==> config.mk <==
export PLATFORM = asap7
export DESIGN_NAME = alarm_ring
export DESIGN_NICKNAME = d
export VERILOG_FILES = /design/src/rtl/alarm_pkg.sv /design/src/rtl/flash_div.sv /design/src/rtl/alarm_ring.sv
export SDC_FILE = /design/constraint.sdc
export NUM_CORES = 1
export LEC_CHECK = 0
export ABC_AREA = 0
export BUFFER_PORTS_ARGS = -buffer_cell BUFx2_ASAP7_75t_R
export CAP_MARGIN = 20
export CELL_PAD_IN_SITES_DETAIL_PLACEMENT = 0
export CELL_PAD_IN_SITES_GLOBAL_PLACEMENT = 1
export CORE_AREA = 1.2 1.2 10.4 10.6
export CORNER = TC
export DETAILED_ROUTE_END_ITERATION = 12
export DIE_AREA = 0 0 11.6 11.8
export PLACE_DENSITY_LB_ADDON = 0.12
export SLEW_MARGIN = 15
export SYNTH_ARGS = -nofsm -noshare
export SYNTH_HDL_FRONTEND = slang
export SYNTH_SLANG_ARGS = --single-unit
==> constraint.sdc <==
# times in ps, capacitances in fF
create_clock -name clk -period 274 [get_ports clk]
set_input_delay 13.7 -clock clk [delete_from_list [all_inputs] [get_ports clk]]
set_output_delay 13.7 -clock clk [all_outputs]
set_load 0.5 [all_outputs]
==> src/rtl/alarm_pkg.sv <==
// Shared definitions for the alarm path: state encodings, digit maxima and small helpers.
// Used by alarm_ring and the alarm-setting stage.
package alarm_pkg;

  typedef enum logic [2:0] {
    StDisarmed = 3'd0,
    StArmed    = 3'd1,
    StRinging  = 3'd2,
    StSnooze   = 3'd3
  } alarm_state_e;

  // Digit ranges shared with the alarm-setting stage.
  localparam int unsigned HOUR_MAX = 11;
  localparam int unsigned TMIN_MAX = 5;
  localparam int unsigned MIN_MAX  = 9;

  localparam int unsigned LedW = 16;

  function automatic int unsigned max_u(input int unsigned a, input int unsigned b);
    return (a > b) ? a : b;
  endfunction

endpackage

==> src/rtl/flash_div.sv <==
// LED flash divider: toggles flash_o every HalfPeriod enabled cycles.
// A restart forces flash_o high and realigns the period.
module flash_div #(
  parameter int unsigned HalfPeriod = 4
) (
  input  logic clk_i,
  input  logic rst_i,
  input  logic en_i,
  input  logic restart_i,
  output logic flash_o
);

  localparam int unsigned CntW = (HalfPeriod > 1) ? $clog2(HalfPeriod) : 1;

  logic [CntW-1:0] cnt_q, cnt_d;
  logic            flash_q, flash_d;

  always_comb begin
    cnt_d   = cnt_q;
    flash_d = flash_q;
    if (restart_i) begin
      cnt_d   = '0;
      flash_d = 1'b1;
    end else if (en_i) begin
      if (cnt_q == CntW'(HalfPeriod - 1)) begin
        cnt_d   = '0;
        flash_d = ~flash_q;
      end else begin
        cnt_d = cnt_q + CntW'(1);
      end
    end
  end

  always_ff @(posedge clk_i) begin
    if (rst_i) begin
      cnt_q   <= '0;
      flash_q <= 1'b1;
    end else begin
      cnt_q   <= cnt_d;
      flash_q <= flash_d;
    end
  end

  assign flash_o = flash_q;

endmodule

==> src/rtl/alarm_ring.sv <==
// Alarm ringer: rings on the rising edge of an alarm/current-time match, with snooze,
// dismiss and timeout. Snooze support is built only when ALARM_SNOOZE_EN is defined.
module alarm_ring import alarm_pkg::*; #(
  parameter int unsigned sys_freq   = 100000000,
  parameter int unsigned FLASH_HZ   = 2,
  parameter int unsigned RING_SECS  = 60,
  parameter int unsigned SNOOZE_MIN = 5
) (
  input  logic        clk,
  input  logic        rst,
  input  logic [3:0]  al_hour,
  input  logic [3:0]  al_t_min,
  input  logic [3:0]  al_min,
  input  logic [3:0]  cur_hour,
  input  logic [3:0]  cur_t_min,
  input  logic [3:0]  cur_min,
  input  logic        sec_tick,
  input  logic        alarm_en,
  input  logic        center,
  input  logic        left,
  output logic        ring,
  output logic [15:0] led,
  output logic [2:0]  state
);

  localparam int unsigned FlashHalf  = sys_freq / (2 * FLASH_HZ);
  localparam int unsigned SnoozeSecs = SNOOZE_MIN * 60;
  localparam int unsigned SecMax     = max_u(RING_SECS, SnoozeSecs);
  localparam int unsigned SecW       = $clog2(SecMax + 1);

  alarm_state_e    state_q, state_d;
  logic            match, match_q, match_d, trig;
  logic [SecW-1:0] sec_cnt_q, sec_cnt_d;
  logic            counting;
  logic            ring_expired;
  logic            flash, flash_restart;

  assign match   = (al_hour == cur_hour) && (al_t_min == cur_t_min) && (al_min == cur_min);
  assign match_d = match;
  // Only a fresh match fires, so arming inside a matching minute stays quiet.
  assign trig    = match & ~match_q;

  assign ring_expired = sec_tick && (sec_cnt_q == SecW'(RING_SECS - 1));

`ifdef ALARM_SNOOZE_EN
  logic snooze_expired;
  assign snooze_expired = sec_tick && (sec_cnt_q == SecW'(SnoozeSecs - 1));
  assign counting       = (state_q == StRinging) || (state_q == StSnooze);
`else
  assign counting       = (state_q == StRinging);
`endif

  always_comb begin
    state_d = state_q;
    case (state_q)
      StDisarmed: begin
        if (alarm_en) state_d = StArmed;
      end
      StArmed: begin
        if (trig) state_d = StRinging;
      end
      StRinging: begin
        if (left) begin
          state_d = StArmed;
        end else if (center) begin
`ifdef ALARM_SNOOZE_EN
          state_d = StSnooze;
`else
          state_d = StArmed;
`endif
        end else if (ring_expired) begin
          state_d = StArmed;
        end
      end
`ifdef ALARM_SNOOZE_EN
      StSnooze: begin
        if (left) begin
          state_d = StArmed;
        end else if (snooze_expired) begin
          state_d = StRinging;
        end
      end
`endif
      default: state_d = StDisarmed;
    endcase
    if (!alarm_en) state_d = StDisarmed;
  end

  // Shared second counter: cleared on every state change, so it never wraps mid-state.
  always_comb begin
    sec_cnt_d = sec_cnt_q;
    if (state_d != state_q) begin
      sec_cnt_d = '0;
    end else if (counting && sec_tick) begin
      sec_cnt_d = sec_cnt_q + SecW'(1);
    end
  end

  always_ff @(posedge clk) begin
    if (rst) begin
      state_q   <= StDisarmed;
      match_q   <= 1'b0;
      sec_cnt_q <= '0;
    end else begin
      state_q   <= state_d;
      match_q   <= match_d;
      sec_cnt_q <= sec_cnt_d;
    end
  end

  assign flash_restart = (state_d == StRinging) && (state_q != StRinging);

  flash_div #(
    .HalfPeriod(FlashHalf)
  ) u_flash_div (
    .clk_i    (clk),
    .rst_i    (rst),
    .en_i     (state_q == StRinging),
    .restart_i(flash_restart),
    .flash_o  (flash)
  );

  assign ring  = (state_q == StRinging);
  assign led   = ring ? {LedW{flash}} : '0;
  assign state = state_q;

endmodule

==> results.json, run 1 <==
{
  "outcome": "complete, but fails checks",
  "violations": "negative setup slack",
  "worst-setup-path-type": "flop to flop",
  "port_buffers": 48,
  "slew-limit-headroom_pct": 77.59,
  "path_max_fanout": 7,
  "p_per_area_mw_per_mm2": 6673,
  "die_h_um": 11.80,
  "rows": 34,
  "place_area_sq_um": 39.10,
  "min_path_type": "primary input to flop",
  "first_pass_iters": 4,
  "vias_per_cell": 6.211,
  "setup_viol": 12,
  "dieWidth_um": 11.60,
  "synth_area_leaders": "DFFHQNx1 (35%), OR3x1 (6.9%), XNOR2x2 (6.5%), XOR2x2 (6.0%), OAI21x1 (5.5%)",
  "path_clk_slew_ps": 32,
  "area_growth_pct": 28.41,
  "dp_hpwl_um": 481.8,
  "slew_violations": 0,
  "htree_levels": 2,
  "syn_area_per_cell_sq_um": 0.1301,
  "syn_nets": 275,
  "netlist_area_sq_um": 31.87,
  "io_pins": 50,
  "rsz0062_at_grt": "true",
  "synth-warning-count": 1,
  "crit_family": "simple AND/OR/NAND/NOR gates",
  "p_leak_nw": 42.90,
  "post-synth-top-count-cell": "DFFHQNx1",
  "ir_drop_mv": 1.489,
  "grt-ovfl-total": 0,
  "tightest_slew_ps": 71.72,
  "finalCritPeriodShare_pct": 102.5,
  "syn-instance-count": 245,
  "drc": 0,
  "wl_per_cell_um": 1.631,
  "yosysTopAreaCell": "DFFHQNx1",
  "drt_iter0_drc": 52,
  "synth_compound_area_share_pct": 8.280,
  "ys_seq_elements": 38,
  "crit_chain": "OR3x1, OR5x1, BUFx6f, OR4x1, OR3x1, AO21x1",
  "totalWireLength_um": 641,
  "num_antenna_cells": 0,
  "ant_nets": 0,
  "drv_cap": 0,
  "finish.utilization_pct": 48.85,
  "grt_pass1_wl_um": 1039,
  "rrSetupSlack_ps": -7,
  "synth_comb_area_leader": "simple AND/OR/NAND/NOR gates",
  "die_area_sq_um": 136.9,
  "clock-sinks": 38,
  "via_count": 2441,
  "final_nets": 354,
  "critPathArrivalTime_ps": 334,
  "finClkSkew_ps": 6.858,
  "crit_required_ps": 327,
  "totalPowerFinal_uw": 273.1,
  "ys.flop_type": "DFFHQNx1",
  "min_period_ps": 281.0,
  "grt_pass1_vias": 2324,
  "end_kind": "flop",
  "cp-start-kind": "flop",
  "tritoncts": "done",
  "fin_area_sq_um": 40.93,
  "yosys.area_share.simple_pct": 36.18,
  "slowest_delay_ps": 64,
  "gp_congestion": 0.5562,
  "setup_ws_ps": -6.951,
  "slowest_stage": "OR5x1",
  "insertion_delay_ps": 54,
  "synth_common_cells": "DFFHQNx1 (38), OR3x1 (25), BUFx2 (22), AND3x1 (17), OR4x1 (16)",
  "stdcell_count": 393,
  "cp_common_cell": "OR3x1",
  "cts_made_buffers": 5,
  "whs_ps": 5.829,
  "cts_root_buffer": "BUFx2",
  "yosysUniqueCellTypes": 28,
  "track_usage_pct": 5.760,
  "cp.buffers_inverters": 1,
  "synth_fa_ha_area_share_pct": 0,
  "cts_buffer_depth": 2,
  "timing.fmax_mhz": 3559,
  "start_util_pct": 38.04,
  "place_inst": 374,
  "core_sq_um": 83.78,
  "drive_gt1_share_pct": 48.00,
  "synth_seq_area_share_pct": 34.77,
  "synthArstFlopShare_pct": 0,
  "hold_viol": 0,
  "yosys.area.top_type_share_pct": 34.77,
  "synth-xor-area-share_pct": 12.58,
  "grt_start_max_net_pins": 26
}
==> layer usage <==
metal	part of all wire [%]	wire, um	vias up	global-route usage (%)
M5	4.5	29	0	2.280
M6	0	0	0	0
M2	39	253	1276	12.09
M4	8.0	51	34	2.459
M1	-	-	1022	-
M3	48	306	109	11.36
M7	0	0	-	0
==> where the power goes <==
part	leakage [nW]	total [mW]	switching, mW	internal (mW)
Sequential	8.30	0.163	0.000139	0.163
Combinational	34.0	0.0277	0.0108	0.0169
Clock	0.554	0.0825	0.0552	0.0273
Total	42.9	0.273	0.0662	0.207
==> cell families after synthesis <==
logic type / count (synthesis)
buffers and inverters: 37
DFF: 38
xor gates and xnor gates: 25
other: 1
and+or+nand+nor: 121
AOI/OAI and AO/OA: 23
==> worst reg2reg max path, delay by kind of cell, from the launching register on <==
family                 cells  stage delay [ps]
AOI/OAI and AO/OA          1               21
and+or+nand+nor            4              174
DFF                        1               58
buffers and inverters      1               30
==> registers in the layout, summed over array words and instances (netlist names) <==
signal / flops
match_q: 1
sec_cnt_q: 9
u_flash_div.flash_o: 1
u_flash_div.cnt_q: 25
state: 2
==> worst paths after layout <==
path / startpoint / cells past startpoint / endpoint
max: u_flash_div.cnt_q[3]$_SDFFE_PP0P_ / 6 / u_flash_div.flash_o$_SDFFE_PP1P_
min: rst / 4 / match_q$_SDFF_PP0_
max reg2reg: u_flash_div.cnt_q[3]$_SDFFE_PP0P_ / 6 / u_flash_div.flash_o$_SDFFE_PP1P_
min reg2reg: sec_cnt_q[2]$_SDFFE_PP0P_ / 2 / sec_cnt_q[2]$_SDFFE_PP0P_
==> cell type report <==
type / count / area (sq um)
well taps: 68 / 1.983
inverters: 11 / 0.5686
multi-input cells: 170 / 18.44
fillers: 463 / 42.85
repair buffers: 97 / 8.223
tie cells: 1 / 0.04374
clock buffers: 7 / 0.5103
flip-flops and latches: 38 / 11.08
clock inverters: 1 / 0.07290
==> placed cells by master, fill, tap and decap left out, drive strengths merged, types with 11 or more instances in the layout <==
master / n
AND2: 11
AND3: 17
AND4: 15
BUF: 104
DFFHQN: 38
INV: 12
NAND2: 12
OAI21: 15
OR3: 25
OR4: 16
OR5: 11
XNOR2: 13
XOR2: 12
==> repair_timing <==
action | in CTS | in global routing
gates resized for setup | 2 | 6
hold buffers | 2 | 0
pin swaps | 14 | 13
hold endpoints to repair | 3 | 0
setup endpoints to repair | 29 | 29
gates cloned | 1 | 1
setup buffers | 6 | 1
==> stage by stage <==
step	setup WS (ps)	TNS, ps
floorplan	-12.41	-26.87
global placement	-4.960	-7.033
detailed placement	-8.235	-16.85
CTS	-6.886	-31.32
global route	-13.68	-147.6
finish	-6.951	-38.80
Power figures use the tool's default switching activity.
==> inputs of run 2 (changes only) <==
--- a/config.mk
+++ b/config.mk
@@ -14,7 +14,8 @@
 export CORNER = TC
 export DETAILED_ROUTE_END_ITERATION = 12
 export DIE_AREA = 0 0 11.6 11.8
-export PLACE_DENSITY_LB_ADDON = 0.12
+export MAX_ROUTING_LAYER = M5
+export PLACE_DENSITY_LB_ADDON = 0.1
 export SLEW_MARGIN = 15
 export SYNTH_ARGS = -nofsm -noshare
 export SYNTH_HDL_FRONTEND = slang
==> constraint.sdc (replaced) <==
# times in ps, capacitances in fF
create_clock -name clk -period 274 [get_ports clk]
set_input_delay 82.2 -clock clk [delete_from_list [all_inputs] [get_ports clk]]
set_output_delay 82.2 -clock clk [all_outputs]
set_load 0.5 [all_outputs]
==> run 2 against run 1 <==
Compared with the run above:
- die area is the same
- final cell count grew 2.3%
- fmax shrank 6.4%
- the run still ends with negative setup slack unresolved
- count of clock-buffer cells in the layout grew 1
- utilization grew 2.5 points
- wire length grew 5.6%
- via count grew 1.8%
- worst setup slack lost 19 ps
- sequential power is essentially flat
- non-clock buffer count grew 7
- total power grew 20%
==> results.json, run 2 (synthesis gave the netlist of run 1 again) <==
{
  "outcome": "complete, but fails checks",
  "violations": "negative setup slack",
  "die_area_sq_um": 136.9,
  "totalWireLength_um": 677,
  "num_antenna_cells": 0,
  "hold_depth": 3,
  "largest_register_ffs": 25,
  "ir_drop_mv": 2.715,
  "first_pass_iters": 4,
  "slowest_delay_ps": 61,
  "finClkSkew_ps": 6.937,
  "setup_viol": 37,
  "die_h_um": 11.80,
  "multi_input_area_sq_um": 18.72,
  "gp_congestion": 0.6229,
  "grt_pass1_wl_um": 1039,
  "drv_cap": 0,
  "htree_levels": 2,
  "grt_start_max_net_pins": 17,
  "cp-start-kind": "flop",
  "port_buffers": 48,
  "area_growth_pct": 35.04,
  "grt-ovfl-total": 0,
  "setup_ws_ps": -26.27,
  "regArea_sq_um": 11.08,
  "routed-wl-m3_um": 322,
  "wl_per_cell_um": 1.684,
  "min_period_ps": 300.3,
  "finalCritPeriodShare_pct": 109.6,
  "pwr-share-seq_pct": 49.5,
  "final_nets": 363,
  "rrSetupSlack_ps": -17,
  "drc": 0,
  "finish.utilization_pct": 51.37,
  "drive_gt1_share_pct": 49.70,
  "p_switching_uw": 69.93,
  "track_usage_pct": 7.546,
  "clock-sinks": 38,
  "final_cell_mix": "BUFx3 (62), DFFHQNx1 (38), BUFx2 (35), OR3x1 (25), AND3x1 (17)",
  "end_kind": "primary output",
  "vias_per_cell": 6.184,
  "rows": 34,
  "m2Wirelength_um": 277,
  "min_path_type": "primary input to flop",
  "timing.fmax_mhz": 3330,
  "regToRegStartpoint": "u_flash_div.cnt_q[3]$_SDFFE_PP0P_",
  "pwr-share-comb_pct": 9.6,
  "min_to": "match_q$_SDFF_PP0_",
  "rsz0062_at_grt": "true",
  "io_pins": 50,
  "reg2reg_depth": 6,
  "internal-power_uw": 258.9,
  "fillers": 442,
  "hold_viol": 0,
  "crit_chain": "BUFx3, INVx3, NAND2x2, NOR2x2, BUFx3",
  "p_leak_nw": 47.48,
  "cts_buffer_depth": 2,
  "dp_hpwl_um": 485.6,
  "crit_required_ps": 192,
  "p_clk_share_pct": 40.9,
  "totalPowerFinal_uw": 328.9,
  "reg2reg_to": "u_flash_div.cnt_q[14]$_SDFFE_PP0P_",
  "tightest_slew_ps": 64.25,
  "regMostFlops": "u_flash_div.cnt_q",
  "critPathArrivalTime_ps": 218,
  "cts_made_buffers": 5,
  "worst-setup-path-type": "flop to primary output",
  "p_per_area_mw_per_mm2": 7642,
  "core_sq_um": 83.78,
  "path_max_fanout": 8,
  "dieWidth_um": 11.60,
  "hold_start": "rst",
  "layout_commonest_cell": "BUFx3",
  "slew_violations": 0,
  "whs_ps": 55.19,
  "slew-limit-headroom_pct": 79.92,
  "cts_root_buffer": "BUFx2",
  "tritoncts": "done",
  "slowest_stage": "DFFHQNx1",
  "path_clk_slew_ps": 39,
  "cp_common_cell": "BUFx3",
  "ant_nets": 0,
  "insertion_delay_ps": 56,
  "drt_iter0_drc": 44,
  "wl_m4_um": 41,
  "startpoint": "state[1]$_SDFF_PP0_",
  "p_sw_share_pct": 21.26,
  "setup_tns_ps": -555.4,
  "grt_pass1_vias": 2409,
  "via_count": 2486,
  "start_util_pct": 38.04
}
run 2: changes by cell type in the layout (fill, tap and decap cells not counted), sizes merged:
cell and delta:
BUF +8, INV -1, OAI22 +1, OR4 +1
run 2: stage by stage:
stage	setup slack [ps]	area (sq um)	instances
CTS	-40.15	42.02	395
detailed placement	-18.69	39.23	374
global placement	-16.11	39.23	374
global route	-39.27	43.04	402
floorplan	-12.41	32.05	245
finish	-26.27	43.04	402
run 2: layout make-up:
type,instances,area share (%)
timing repair buffer,104,22.02
tap,68,4.607
tie,1,0.1016
inverter,11,1.423
clock buffer,8,2.608
sequential,38,25.75
multi-input combinational,172,43.50
run 2: worst max-delay path: cells and delay by family, from the launching register on:
kind                   cells  cell delay (ps)
flip-flops                 1               61
buffers and inverters      3               58
AND/OR/NAND/NOR            2               42
run 2: how the worst max path moves through the flow:
stage / end / slack, ps / cells after the start
floorplan: u_flash_div.cnt_q[19]$_SDFFE_PP0P_ / -12 / 7
global placement: u_flash_div.cnt_q[7]$_SDFFE_PP0P_ / -16 / 7
detailed placement: sec_cnt_q[7]$_SDFFE_PP0P_ / -19 / 6
CTS: led[10] / -40 / 4
global route: led[5] / -39 / 5
finish: led[0] / -26 / 5
run 2: power by group through the flow:
stage	logic, mW	registers, mW	clock network, mW
2_1_floorplan	0.0160	0.170	0
3_3_place_gp	0.0271	0.171	0
3_5_place_dp	0.0272	0.171	0
4_1_cts	0.0298	0.163	0.137
5_1_grt	0.0331	0.163	0.141
6_report	0.0315	0.163	0.135
run 2: per-layer routing:
metal / vias up / global-route usage (%) / share of wire, %
M7: - / - / 0
M6: 0 / - / 0
M5: 0 / 2.919 / 5.2
M4: 34 / 1.910 / 6.1
M3: 120 / 11.02 / 48
M2: 1286 / 12.62 / 41
M1: 1046 / - / -
run 2: what timing repair did:
item,CTS,global route
endpoints found under the setup margin,37,44
pin swaps,20,13
setup buffers,12,5
hold buffers,0,0
gates cloned,1,2
hold endpoints to repair,0,0
gates resized for setup,15,18
